$ cat src/rtl/ao222_rr_arbiter.sv
// ao222_rr_arbiter: registered 3-way round-robin select generator for an AO222 3:1 mux.
// Latency: one cycle from a sampled REQ/DONE to the registered GNT/VALID/OWNER update.
// Backpressure: none; owners are released on REQ low, DONE or hold timeout while others wait.
//
// Ports:
//   CLK, RST          rising-edge clock, synchronous active-high reset
//   REQ1..REQ3        requests from sources 1..3
//   DONE              single-cycle release pulse from the current owner
//   GNT1..GNT3        registered one-hot (or all-zero) grants
//   VALID             registered OR of the grants
//   OWNER             registered encoded owner (0 = none, 1..3 = source)
module ao222_rr_arbiter #(
  parameter int unsigned MAX_HOLD = 8
) (
  input  logic       CLK,
  input  logic       RST,
  input  logic       REQ1,
  input  logic       REQ2,
  input  logic       REQ3,
  input  logic       DONE,
  output logic       GNT1,
  output logic       GNT2,
  output logic       GNT3,
  output logic       VALID,
  output logic [1:0] OWNER
);

  localparam logic [0:0] ST_IDLE  = 1'b0;
  localparam logic [0:0] ST_GRANT = 1'b1;

  localparam logic [3:0] HOLD_MAX = 4'(MAX_HOLD);

  logic [0:0] state, state_nxt;
  logic [1:0] last, last_nxt;
  logic [3:0] cnt, cnt_nxt;
  logic [1:0] owner_nxt;
  logic [2:0] req;
  logic [2:0] own_oh;
  logic [2:0] gnt_nxt;
  logic [1:0] pick;
  logic       owner_req;
  logic       others_req;
  logic       release_now;

  assign req = {REQ3, REQ2, REQ1};

  // Circular search starting after the last granted source; 0 means no requester.
  function automatic logic [1:0] rr_pick(input logic [1:0] lp, input logic [2:0] rq);
    logic [1:0] sel;
    sel = 2'd0;
    case (lp)
      2'd1: begin
        if (rq[1])      sel = 2'd2;
        else if (rq[2]) sel = 2'd3;
        else if (rq[0]) sel = 2'd1;
      end
      2'd2: begin
        if (rq[2])      sel = 2'd3;
        else if (rq[0]) sel = 2'd1;
        else if (rq[1]) sel = 2'd2;
      end
      default: begin
        if (rq[0])      sel = 2'd1;
        else if (rq[1]) sel = 2'd2;
        else if (rq[2]) sel = 2'd3;
      end
    endcase
    return sel;
  endfunction

  function automatic logic [2:0] to_onehot(input logic [1:0] o);
    logic [2:0] oh;
    oh = 3'b000;
    case (o)
      2'd1:    oh = 3'b001;
      2'd2:    oh = 3'b010;
      2'd3:    oh = 3'b100;
      default: oh = 3'b000;
    endcase
    return oh;
  endfunction

  assign own_oh      = to_onehot(OWNER);
  assign owner_req   = |(req & own_oh);
  assign others_req  = |(req & ~own_oh);
  assign pick        = rr_pick(last, req);
  // Timeout only matters when someone else is waiting; a lone owner keeps the grant.
  assign release_now = !owner_req || DONE || ((cnt >= HOLD_MAX) && others_req);

  always_comb begin
    state_nxt = state;
    last_nxt  = last;
    cnt_nxt   = cnt;
    owner_nxt = OWNER;
    case (state)
      ST_IDLE: begin
        if (pick != 2'd0) begin
          state_nxt = ST_GRANT;
          owner_nxt = pick;
          last_nxt  = pick;
          cnt_nxt   = 4'd1;
        end
      end
      ST_GRANT: begin
        if (release_now) begin
          // Old owner sits last in the search order, so it only wins when alone.
          if (pick != 2'd0) begin
            owner_nxt = pick;
            last_nxt  = pick;
            cnt_nxt   = 4'd1;
          end else begin
            state_nxt = ST_IDLE;
            owner_nxt = 2'd0;
            cnt_nxt   = 4'd0;
          end
        end else if (cnt < HOLD_MAX) begin
          cnt_nxt = cnt + 4'd1;
        end
      end
      default: begin
        state_nxt = ST_IDLE;
        owner_nxt = 2'd0;
        cnt_nxt   = 4'd0;
      end
    endcase
  end

  assign gnt_nxt = to_onehot(owner_nxt);

  always_ff @(posedge CLK) begin
    if (RST) begin
      state <= ST_IDLE;
      last  <= 2'd3;
      cnt   <= 4'd0;
      OWNER <= 2'd0;
      GNT1  <= 1'b0;
      GNT2  <= 1'b0;
      GNT3  <= 1'b0;
      VALID <= 1'b0;
    end else begin
      state <= state_nxt;
      last  <= last_nxt;
      cnt   <= cnt_nxt;
      OWNER <= owner_nxt;
      GNT1  <= gnt_nxt[0];
      GNT2  <= gnt_nxt[1];
      GNT3  <= gnt_nxt[2];
      VALID <= |gnt_nxt;
    end
  end

endmodule

$ cat config.mk
export PLATFORM = asap7
export DESIGN_NAME = ao222_rr_arbiter
export DESIGN_NICKNAME = d
export VERILOG_FILES = /design/src/rtl/ao222_rr_arbiter.sv
export SDC_FILE = /design/constraint.sdc
export NUM_CORES = 1
export LEC_CHECK = 0
export ABC_AREA = 1
export BUFFER_PORTS_ARGS = -buffer_cell BUFx3_ASAP7_75t_R
export CAP_MARGIN = 20
export CORE_MARGIN = 3
export CORE_UTILIZATION = 49
export CORNER = BC
export CTS_CLUSTER_DIAMETER = 50
export DETAILED_ROUTE_END_ITERATION = 7
export MAX_ROUTING_LAYER = M5
export PLACE_DENSITY_LB_ADDON = 0.1
export RECOVER_POWER = 50
export SKIP_LAST_GASP = 1
export SYNTH_ARGS = -nofsm -noshare
export SYNTH_HDL_FRONTEND = slang
export SYNTH_SLANG_ARGS = --single-unit
$ cat constraint.sdc
# times in ps, capacitances in fF
create_clock -name CLK -period 250 [get_ports CLK]
set_input_delay 12.5 -clock CLK [delete_from_list [all_inputs] [get_ports CLK]]
set_output_delay 12.5 -clock CLK [all_outputs]
set_load 5 [all_outputs]
$ cat asap7_excerpts/config.mk
# From asap7/config.mk (excerpt)
# A value set with ?= is a default, which the design's own settings replace.
export DONT_USE_CELLS          = *x1p*_ASAP7* *xp*_ASAP7*
export DONT_USE_CELLS          += SDF* ICG*
export MIN_ROUTING_LAYER       ?= M2
export MIN_CLK_ROUTING_LAYER   ?= M4
export MAX_ROUTING_LAYER       ?= M7
$ cat asap7_excerpts/tech.lef
# From asap7/lef/asap7_tech_1x_201209.lef (excerpt)
LAYER M2
  TYPE ROUTING ;
  DIRECTION HORIZONTAL ;
  WIDTH 0.018 ;
  PITCH 0.045 0.036 ;
END M2
LAYER M3
  TYPE ROUTING ;
  DIRECTION VERTICAL ;
  PITCH 0.036 ;
  WIDTH 0.018 ;
END M3
LAYER M4
  TYPE ROUTING ;
  DIRECTION HORIZONTAL ;
  PITCH 0.048 ;
  WIDTH 0.024 ;
END M4
LAYER M5
  TYPE ROUTING ;
  DIRECTION VERTICAL ;
  PITCH 0.048 ;
  WIDTH 0.024 ;
END M5
LAYER M6
  TYPE ROUTING ;
  DIRECTION HORIZONTAL ;
  PITCH 0.064 ;
  WIDTH 0.032 ;
END M6
LAYER M7
  TYPE ROUTING ;
  DIRECTION VERTICAL ;
  PITCH 0.064 ;
  WIDTH 0.032 ;
  TYPE ROUTING ;
  DIRECTION VERTICAL ;
END M7
# From asap7/lef/asap7sc7p5t_28_R_1x_220121a.lef (excerpt)
SITE asap7sc7p5t
  CLASS CORE ;
  SIZE 0.054 BY 0.270 ;
END asap7sc7p5t
$ cat asap7_excerpts/setRC.tcl
# From asap7/setRC.tcl (excerpt)
# Resistance in kohm and capacitance in fF, per um of wire. Final timing uses extracted values instead.
set_layer_rc -layer M2 -resistance 4.62311E-02 -capacitance 1.84542E-01
set_layer_rc -layer M3 -resistance 3.63251E-02 -capacitance 1.53955E-01
set_layer_rc -layer M4 -resistance 2.03083E-02 -capacitance 1.89434E-01
set_layer_rc -layer M5 -resistance 1.93005E-02 -capacitance 1.71593E-01
set_layer_rc -layer M6 -resistance 1.18619E-02 -capacitance 1.76146E-01
set_layer_rc -layer M7 -resistance 1.25311E-02 -capacitance 1.47030E-01
set_wire_rc -signal -resistance 3.23151E-02 -capacitance 1.73323E-01
set_wire_rc -clock -resistance 5.13971E-02 -capacitance 1.44549E-01
$ cat asap7_excerpts/cells.lib
/* Excerpt of the cell library that the flow read, with its values unchanged. Cells: for some kinds
   of gate, the type with the most total area after synthesis of the first run. Some cells of the
   worst setup path after synthesis of the first run are included. Some of that path's arcs have
   their delay table, with only the index points near the path's slews and loads. Further tables are
   examples, with their first few index points only. Units and nominal conditions, the same in each
   file, are given once. Everything else is left out. */
/* asap7/lib/NLDM/asap7sc7p5t_INVBUF_RVT_FF_nldm_220122.lib.gz */
library (asap7sc7p5t_INVBUF_RVT_FF_nldm_211120) {
  delay_model : table_lookup;
  capacitive_load_unit (1,ff);
  leakage_power_unit : "1pW";
  time_unit : "1ps";
  voltage_unit : "1V";
  nom_temperature : 0;
  nom_voltage : 0.77;
  operating_conditions (PVT_0P77V_0C) {
    process : 1;
    temperature : 0;
    voltage : 0.77;
  }
  lu_table_template (delay_template_7x7_x1) {
    variable_1 : input_net_transition;
    variable_2 : total_output_net_capacitance;
  }
  cell (INVx2_ASAP7_75t_R) {
    area : 0.05832;
    pin (Y) {
      direction : output;
      function : "!A";
      timing () {
        related_pin : "A";
        timing_sense : negative_unate;
        timing_type : combinational;
        cell_fall (delay_template_7x7_x1) {
          index_1 ("20, 40");
          index_2 ("5.76, 11.52");
          values ( \
            "14.151, 21.0103", \
            "18.3764, 26.9845" \
          );
        }
      }
    }
    pin (A) {
      direction : input;
      capacitance : 1.32045;
    }
  }
}
/* asap7/lib/NLDM/asap7sc7p5t_OA_RVT_FF_nldm_211120.lib.gz */
library (asap7sc7p5t_OA_RVT_FF_nldm_211120) {
  lu_table_template (delay_template_7x7_x1) {
    variable_1 : input_net_transition;
    variable_2 : total_output_net_capacitance;
  }
  power_lut_template (power_template_7x7_x1) {
    variable_1 : input_transition_time;
    variable_2 : total_output_net_capacitance;
  }
  cell (OAI21x1_ASAP7_75t_R) {
    area : 0.11664;
    leakage_power () {
      value : 91.5746;
    }
    pin (Y) {
      direction : output;
      function : "(!A1 * !A2) + (!B)";
      timing () {
        related_pin : "A2";
        timing_sense : negative_unate;
        timing_type : combinational;
        cell_fall (delay_template_7x7_x1) {
          index_1 ("20, 40");
          index_2 ("2.88, 5.76");
          values ( \
            "13.3661, 19.3591", \
            "16.1787, 22.8269" \
          );
        }
      }
      internal_power () {
        related_pin : "B";
        when : "(!A1 * A2)";
        rise_power (power_template_7x7_x1) {
          index_1 ("5, 10");
          index_2 ("0.72, 1.44");
          values ( \
            "0.448331, 0.457", \
            "0.437945, 0.443176" \
          );
        }
      }
    }
    pin (A1) {
      direction : input;
      capacitance : 1.23921;
    }
    pin (A2) {
      direction : input;
      capacitance : 1.07892;
    }
    pin (B) {
      direction : input;
      capacitance : 1.37889;
    }
  }
}
/* asap7/lib/NLDM/asap7sc7p5t_SIMPLE_RVT_FF_nldm_211120.lib.gz */
library (asap7sc7p5t_SIMPLE_RVT_FF_nldm_250407) {
  lu_table_template (delay_template_7x7) {
    variable_1 : input_net_transition;
    variable_2 : total_output_net_capacitance;
  }
  cell (NAND2x1_ASAP7_75t_R) {
    area : 0.08748;
    pin (Y) {
      direction : output;
      function : "(!A) + (!B)";
      timing () {
        related_pin : "B";
        timing_sense : negative_unate;
        timing_type : combinational;
        cell_rise (delay_template_7x7) {
          index_1 ("20, 40");
          index_2 ("0.72, 1.44");
          values ( \
            "10.0462, 12.84", \
            "13.3297, 16.99" \
          );
        }
      }
    }
    pin (A) {
      direction : input;
      capacitance : 1.07898;
    }
    pin (B) {
      direction : input;
      capacitance : 1.08055;
    }
  }
  cell (NOR2x1_ASAP7_75t_R) {
    area : 0.08748;
    cell_leakage_power : 45.8729;
    leakage_power () {
      value : 45.8729;
    }
    pin (Y) {
      direction : output;
      function : "(!A * !B)";
    }
    pin (A) {
      direction : input;
      capacitance : 1.08944;
    }
    pin (B) {
      direction : input;
      capacitance : 1.10419;
    }
  }
  cell (NOR2x2_ASAP7_75t_R) {
    area : 0.1458;
    pin (Y) {
      direction : output;
      function : "(!A * !B)";
      timing () {
        related_pin : "A";
        timing_sense : negative_unate;
        timing_type : combinational;
        cell_fall (delay_template_7x7) {
          index_1 ("10, 20, 40");
          index_2 ("2.88, 5.76");
          values ( \
            "10.2645, 13.7471", \
            "13.02, 16.8879", \
            "16.8085, 21.8272" \
          );
        }
      }
    }
    pin (A) {
      direction : input;
      capacitance : 2.10831;
    }
    pin (B) {
      direction : input;
      capacitance : 2.22658;
    }
  }
}
/* asap7/lib/NLDM/asap7sc7p5t_SEQ_RVT_FF_nldm_220123.lib */
library (asap7sc7p5t_SEQ_RVT_FF_nldm_220123) {
  power_lut_template (passive_power_template_7x1) {
    variable_1 : input_transition_time;
  }
  cell (DFFHQNx1_ASAP7_75t_R) {
    area : 0.2916;
    leakage_power () {
      value : 150.698;
    }
    pin (QN) {
      direction : output;
      function : "IQN";
    }
    pin (CLK) {
      direction : input;
      capacitance : 0.52201;
      internal_power () {
        when : "(!D * !QN)";
        fall_power (passive_power_template_7x1) {
          index_1 ("5, 10, 20");
          values ( \
            "0.729938, 0.724046, 0.718802" \
          );
        }
      }
    }
    pin (D) {
      direction : input;
      capacitance : 0.62135;
    }
    ff (IQN,IQNN) {
      clocked_on : "CLK";
      next_state : "!D";
    }
  }
}
Use of the excerpt's cells after synthesis of the first run
{"lib_cell": "DFFHQNx1", "count": 13, "total_area_um2": 3.791}
{"lib_cell": "OAI21x1", "count": 11, "total_area_um2": 1.283}
{"lib_cell": "NOR2x1", "count": 14, "total_area_um2": 1.225}
{"lib_cell": "NAND2x1", "count": 11, "total_area_um2": 0.962}
{"lib_cell": "NOR2x2", "count": 6, "total_area_um2": 0.875}
{"lib_cell": "INVx2", "count": 4, "total_area_um2": 0.233}
{"lib_cell": "types not in the excerpt (12)", "count": 46, "total_area_um2": 4.491}
{"lib_cell": "all cells", "count": 105, "total_area_um2": 12.860}

Slew, load and delay along the worst setup path after synthesis of the first run
No wires, ideal clock.
{"block": "synth_path_start", "path_kind": "flip-flop to flip-flop", "launch_clock_arrival_ps": 0.0}
{"lib_cell": "DFFHQNx1", "arc": "CLK -> QN", "edge_in_out": "rise -> rise", "input_slew_ps": 0.0, "output_load_fF": 3.64, "arc_delay_ps": 43.4}
{"lib_cell": "INVx2", "arc": "A -> Y", "edge_in_out": "rise -> fall", "input_slew_ps": 30.1, "output_load_fF": 8.17, "arc_delay_ps": 19.5}
{"lib_cell": "NAND2x1", "arc": "B -> Y", "edge_in_out": "fall -> rise", "input_slew_ps": 25.8, "output_load_fF": 1.09, "arc_delay_ps": 12.6}
{"lib_cell": "AOI21x1", "arc": "A2 -> Y", "edge_in_out": "rise -> fall", "input_slew_ps": 14.1, "output_load_fF": 2.22, "arc_delay_ps": 10.8}
{"lib_cell": "NAND2x2", "arc": "B -> Y", "edge_in_out": "fall -> rise", "input_slew_ps": 15.3, "output_load_fF": 4.63, "arc_delay_ps": 14.2}
{"lib_cell": "NOR2x2", "arc": "A -> Y", "edge_in_out": "rise -> fall", "input_slew_ps": 20.4, "output_load_fF": 3.91, "arc_delay_ps": 14.5}
{"lib_cell": "NAND2x2", "arc": "B -> Y", "edge_in_out": "fall -> rise", "input_slew_ps": 18.4, "output_load_fF": 7.41, "arc_delay_ps": 19.1}
{"lib_cell": "OAI21x1", "arc": "A2 -> Y", "edge_in_out": "rise -> fall", "input_slew_ps": 29.4, "output_load_fF": 4.90, "arc_delay_ps": 19.1}
{"lib_cell": "AND2x2", "arc": "A -> Y", "edge_in_out": "fall -> fall", "input_slew_ps": 29.9, "output_load_fF": 2.11, "arc_delay_ps": 23.5}
{"lib_cell": "NOR2x2", "arc": "A -> Y", "edge_in_out": "fall -> rise", "input_slew_ps": 9.5, "output_load_fF": 0.62, "arc_delay_ps": 6.8}
{"block": "synth_path_end", "arrival_ps": 183.4, "t_required_ps": 234.6, "slack_ps": 51.2}

==> results of run 1 <==
==> sequential cells by signal, summed over array words and instances, names as in the netlist <==
signal,cells
GNT1,1
GNT2,1
GNT3,1
OWNER,2
VALID,1
cnt,4
last,2
state,1
==> per-stage QoR <==
| stage | util | hold slack [ps] | instances |
|---|---|---|---|
| 2_1_floorplan | - | 8.900 | 105 |
| 3_3_place_gp | 0.5910 | 24.83 | 150 |
| 3_5_place_dp | 0.5910 | 24.50 | 150 |
| 4_1_cts | 0.6058 | 1.065 | 155 |
| 5_1_grt | 0.5999 | 0.5780 | 155 |
| 6_report | 0.5999 | 1.273 | 155 |
==> repair_timing <==
action / in CTS / in global routing
resized for setup: 0 / 0
hold buffers: 1 / 0
setup endpoints to repair: 0 / 0
hold endpoints to repair: 2 / 0
==> final cells by class <==
cell class,instances,area share
Multi-Input combinational cell,70,0.5241
Sequential cell,13,0.2562
Timing Repair Buffer,12,0.06502
Inverter,20,0.06404
Tap cell,36,0.07094
Clock buffer,4,0.01970
==> cell usage in the layout (no fill, tap or decap), types with 3 or more instances in the layout <==
| cell type | Yosys | final |
|---|---|---|
| BUFx2 | 0 | 10 |
| NOR2x2 | 6 | 6 |
| OAI21x1 | 11 | 11 |
| INVx1 | 15 | 16 |
| NAND2x1 | 11 | 12 |
| AOI21x1 | 9 | 9 |
| DFFHQNx1 | 13 | 13 |
| BUFx3 | 0 | 6 |
| NAND3x1 | 3 | 3 |
| AND2x2 | 4 | 4 |
| NOR2x1 | 14 | 14 |
| AO21x1 | 4 | 4 |
| INVx2 | 4 | 3 |
==> tightest hold or removal path, cell delays in order <==
cell and delay [ps]:
BUFx2 10, BUFx3 13, NOR2x1 8
==> power breakdown <==
part / total (W) / internal [W] / switching [W]
registers: 0.000103 / 0.0000924 / 0.0000106
clock network: 0.0000474 / 0.0000213 / 0.0000261
logic: 0.0000947 / 0.0000369 / 0.0000578
total: 0.000245 / 0.000151 / 0.0000945
==> metal layers <==
metal / GRT usage / wire length (um) / up-vias
M1: - / - / 348
M5: 0.008469 / 7 / 0
M2: 0.04319 / 87 / 405
M7: - / 0 / -
M6: - / 0 / 0
M4: 0.009044 / 9 / 10
M3: 0.04118 / 95 / 21
==> worst min path at each step <==
| stage | slack [ps] | from | to |
|---|---|---|---|
| after floorplan | 9 | RST | state |
| after global placement | 25 | RST | state |
| after detailed placement | 24 | RST | state |
| final | 1 | RST | state |
| after global routing | 0.6 | RST | state |
| after CTS | 1 | RST | state |
==> kinds of logic (layout without fill, tap and decap cells) <==
logic type      Yosys count  after routing  share of synthesized area
compound gates           24             24                     0.2086
xor+xnor                  4              4                    0.04989
buf+inv                  22             36                    0.09751
flops                    13             13                     0.2948
simple gates             42             42                     0.3492
==> run_results.csv, run 1 <==
group,metric,value,unit
detailed_routing,via_count,784,
synthesis,syn_avg_cell_area,0.1225,um^2
status,outcome,"finished, final reports clean",
timing,fin_crit_sh,0.8890,
setup_path,crit_buf_inv,0,
timing,tns,0,ps
setup_path,r2r_slack,28,ps
cts,tritoncts,"done",
min_path,whs_path_depth,3,
floorplanning,io_pins,12,
setup_path,critPathLaunchType,"flop",
setup_path,crit_arrival,246,ps
synthesis,synth.distinct_cells,18,
synthesis,synth_most_common_cell,"INVx1",
timing,drv_slew,0,
cts,clockBufferDepth,2,
synthesis,synthTopCellsByCount,"INVx1, NOR2x1, DFFHQNx1, NAND2x1, OAI21x1",
synthesis,synth-seq-area-share,0.2948,
timing,fmax,4.499,GHz
cts,h-tree-depth,1,
setup_path,reg2regPathDepth,8,
floorplanning,die-area,123.7,um^2
setup_path,reg2reg_to,"cnt[2]",
timing,tightest_slew,60.51,ps
global_routing,grt_usage,0.02730,
setup_path,critPathTopFamily,"simple AND/OR/NAND/NOR gates",
timing,grt_setup_unrepaired,"false",
power_and_ir_drop,vdd_drop_max,4905,uV
floorplanning,die_y,11.12,um
synthesis,synth_seq_cells,13,
detailed_routing,first_iter_violations,18,
synthesis,ys.flop_type,"DFFHQNx1",
layout,seq_area,3.791,um^2
setup_path,cp_data_required_time,274,ps
cts,post-cts-setup-buffer-count,0,
setup_path,slowest_delay,62,ps
setup_path,endpoint,"cnt[2]",
power_and_ir_drop,power.total,0.0002450,W
floorplanning,start_util,0.5213,
setup_path,crit_type,"flop to flop",
place,placed_area,14.58,um^2
layout,drive_gt1_frac,0.3025,
cts,clock_sinks,13,
setup_path,path_cells,"AND2x4 > NOR2x2 > AOI21x1 > NOR2x2 > NAND2x1 > OAI21x1 > AND2x2 > NOR2x2",
cts,cts.clk_slew.worst_paths,18,ps
detailed_routing,viasPerCell,5.058,
setup_path,rr_startpoint,"OWNER[0]",
detailed_routing,avgRoutedWirePerCell,1.290,um
timing,setup_ws,27.75,ps
layout,multi_input_area,7.757,um^2
job,maxCapViolCount,0,
global_routing,grt_first_pass_wirelength,334,um
timing,fin_crit,222.3,ps
min_path,hold_class,"input pin to flop",
synthesis,ys_warn_count,1,
power_and_ir_drop,powerDensity,16560,nW/um^2
timing,hold_viol_final,0,
layout,diodes,0,
setup_path,cp.depth,8,
timing,relSlewSlack,0.8109,
place,place_ws,35.16,ps
power_and_ir_drop,total_leakage_power,8.388,nW
layout,nFillCells,154,
setup_path,crit_path_top_delay_cell,"DFFHQNx1",
detailed_routing,drt-pass1-iter-count,2,
floorplanning,core-area,24.67,um^2
synthesis,postSynthCellCount,105,
synthesis,synth_fp_nets,111,
synthesis,synth_area,12.86,um^2
layout,layout.nets,126,
place,dp_hpwl,176.5,um
place,io_buffers,11,
detailed_routing,ant_nets,0,
global_routing,grt_max_degree,8,
layout,area_growth,15.08,%
floorplanning,dieWidth,11.12,um
setup_path,cp-end-kind,"flop",
timing,finClkSkew,1.746,ps
synthesis,yosys.area.top_type,"DFFHQNx1",
global_routing,grt.overflow.total,0,
synthesis,async_flop_share,0,
setup_path,cp_max_fo,7,
layout,stdcell_area,14.80,um^2
setup_path,cp_common_cell,"NOR2x2",
setup_path,crit_start,"OWNER[0]",
detailed_routing,wirelength,200,um
floorplanning,rows,18,
place,globalplace.congestion,0.4861,
global_routing,grt_pass1_vias,809,
cts,clk_latency,31,ps
detailed_routing,drc,0,
cts,root_buffer,"BUFx2",
synthesis,synth_top_cells_by_area,"DFFHQNx1, OAI21x1, NOR2x1",
synthesis,netlist.area_leader.share,0.2948,
cts,numCtsBuffers,3,
timing,setup_viol,0,
No activity file was read; power rests on OpenSTA's default activity.
==> inputs of run 2 (changes only) <==
--- a/config.mk
+++ b/config.mk
@@ -8,10 +8,11 @@
 export ABC_AREA = 1
 export BUFFER_PORTS_ARGS = -buffer_cell BUFx3_ASAP7_75t_R
 export CAP_MARGIN = 20
-export CORE_MARGIN = 3
 export CORE_UTILIZATION = 49
 export CORNER = BC
+export CTS_BUF_LIST = BUFx4_ASAP7_75t_R BUFx8_ASAP7_75t_R BUFx16f_ASAP7_75t_R
 export CTS_CLUSTER_DIAMETER = 50
+export CTS_CLUSTER_SIZE = 30
 export DETAILED_ROUTE_END_ITERATION = 7
 export MAX_ROUTING_LAYER = M5
 export PLACE_DENSITY_LB_ADDON = 0.1
==> run_results.csv, run 2 (synthesis results as in run 1) <==
group,metric,value,unit
layout,largest_register_ffs,4,
cts,root_buffer,"BUFx4",
power_and_ir_drop,pwr-share-clk,0.246,
floorplanning,rows,18,
floorplanning,io_pins,12,
floorplanning,die-area,50.72,um^2
cts,tritoncts,"done",
layout,drive_gt1_frac,0.3083,
floorplanning,start_util,0.5213,
cts,h-tree-depth,1,
cts,clk_latency,36,ps
cts,cts.clk_slew.worst_paths,13,ps
timing,grt_setup_unrepaired,"false",
cts,post_cts_resized,0,
job,maxCapViolCount,0,
min_path,hold_class,"input pin to flop",
cts,postCtsHoldBufs,2,
power_and_ir_drop,vdd_drop_max,5363,uV
setup_path,crit_type,"flop to flop",
detailed_routing,first_iter_violations,9,
layout,mostFrequentLayoutCells,"INVx1, NOR2x1, DFFHQNx1",
timing,tns,0,ps
power_and_ir_drop,powerDensity,17530,nW/um^2
cts,clockBufferDepth,2,
timing,hold_ws,4.582,ps
setup_path,crit_arrival,249,ps
status,outcome,"finished, final reports clean",
layout,layout_commonest_cell,"INVx1",
place,io_buffers,11,
cts,numCtsBuffers,3,
layout,diodes,0,
detailed_routing,ant_nets,0,
setup_path,critPathTopFamily,"simple AND/OR/NAND/NOR gates",
setup_path,path_cells,"AND2x4 > NOR2x2 > AOI21x1 > NOR2x2 > NAND2x1 > OAI21x1 > AND2x2 > NOR2x2",
global_routing,grt_usage,0.06887,
place,dp_hpwl,153.6,um
global_routing,grt_first_pass_wirelength,340,um
floorplanning,dieWidth,7.122,um
global_routing,grt_pass1_vias,844,
power_and_ir_drop,switching_share,0.3607,
min_path,whs_path_depth,4,
timing,tightest_slew,58.76,ps
layout,regMostFlops,"cnt",
timing,setup_viol,0,
detailed_routing,viasPerCell,5.064,
detailed_routing,drt-pass1-iter-count,2,
setup_path,cp_data_required_time,279,ps
power_and_ir_drop,power_frac_seq,0.393,
power_and_ir_drop,total_leakage_power,8.562,nW
setup_path,cp-end-kind,"flop",
global_routing,grt_max_degree,8,
timing,fmax,4.545,GHz
timing,relSlewSlack,0.8164,
timing,hold_viol_final,0,
timing,finClkSkew,1.175,ps
floorplanning,core-area,24.67,um^2
power_and_ir_drop,combPwrFrac,0.361,
power_and_ir_drop,intPower,0.0001679,W
setup_path,crit_buf_inv,0,
detailed_routing,avgRoutedWirePerCell,1.141,um
layout,area_growth,16.55,%
timing,drv_slew,0,
power_and_ir_drop,switching_power,0.00009478,W
setup_path,cp.depth,8,
global_routing,grt.overflow.total,0,
layout,layout.nets,127,
detailed_routing,wirelength,178,um
setup_path,critPathLaunchType,"flop",
place,placed_area,14.58,um^2
setup_path,cp_max_fo,7,
detailed_routing,drc,0,
setup_path,crit_path_top_delay_cell,"DFFHQNx1",
setup_path,reg2regPathDepth,8,
timing,fin_crit_sh,0.8800,
layout,stdcell_area,14.99,um^2
setup_path,slowest_delay,61,ps
detailed_routing,via_count,790,
layout,largestRegisters,"cnt: 4 flops, OWNER: 2 flops, last: 2 flops",
timing,fin_crit,220.0,ps
layout,fin_util,0.6076,
setup_path,cp_common_cell,"NOR2x2",
cts,clock_sinks,13,
cts,post-cts-setup-buffer-count,0,
floorplanning,die_y,7.122,um
place,globalplace.congestion,0.4852,
==> run 2: changes by cell type in the layout (fill, tap and decap cells not counted), sizes merged <==
cell / change
BUF: +1
==> run 2: power by group through the flow <==
| stage | combinational (W) | clock, W | sequential [W] |
|---|---|---|---|
| finish | 0.0000949 | 0.0000646 | 0.000103 |
| CTS | 0.0000985 | 0.0000647 | 0.000104 |
| global route | 0.0000997 | 0.0000682 | 0.000104 |
| floorplan | 0.0000864 | 0 | 0.000103 |
| detailed placement | 0.0000976 | 0 | 0.000106 |
| global placement | 0.0000970 | 0 | 0.000106 |
==> run 2: stage by stage <==
step / std cells / power, W / setup slack [ps]
2_1_floorplan: 105 / 0.0001894 / 51.19
3_3_place_gp: 150 / 0.0002029 / 38.43
3_5_place_dp: 150 / 0.0002037 / 36.00
4_1_cts: 156 / 0.0002669 / 40.81
5_1_grt: 156 / 0.0002720 / 21.47
6_report: 156 / 0.0002627 / 29.99
==> run 2: final timing paths <==
check	startpoint	endpoint	slack, ps
worst min-delay path	RST	cnt[3]	5
worst max register to register	OWNER[0]	cnt[2]	30
worst max-delay path	OWNER[0]	cnt[2]	30
worst min register to register	cnt[3]	cnt[3]	44
==> run 2: layout make-up <==
cell class                      count  area (um^2)
Timing Repair Buffer               13        1.035
Inverter                           20       0.9477
Clock buffer                        4       0.4082
Tap cell                           36        1.050
Multi-Input combinational cell     70        7.757
Sequential cell                    13        3.791
Fill cell                         156        9.681
==> run 2: worst reg2reg max path, stage by stage (launching register included) <==
cell and delay, ps:
DFFHQNx1 61, AND2x4 21, NOR2x2 8, AOI21x1 20, NOR2x2 15, NAND2x1 31, OAI21x1 25, AND2x2 26
NOR2x2 7
==> run 2: metal layers <==
layer  vias to the layer above  global-route usage  routed length [um]
M7                           -                   -                   0
M6                           0                   -                   0
M5                           0             0.02901                   8
M4                          12             0.01586                   8
M3                          17              0.1019                  88
M2                         411              0.1119                  73
M1                         350                   -                   -
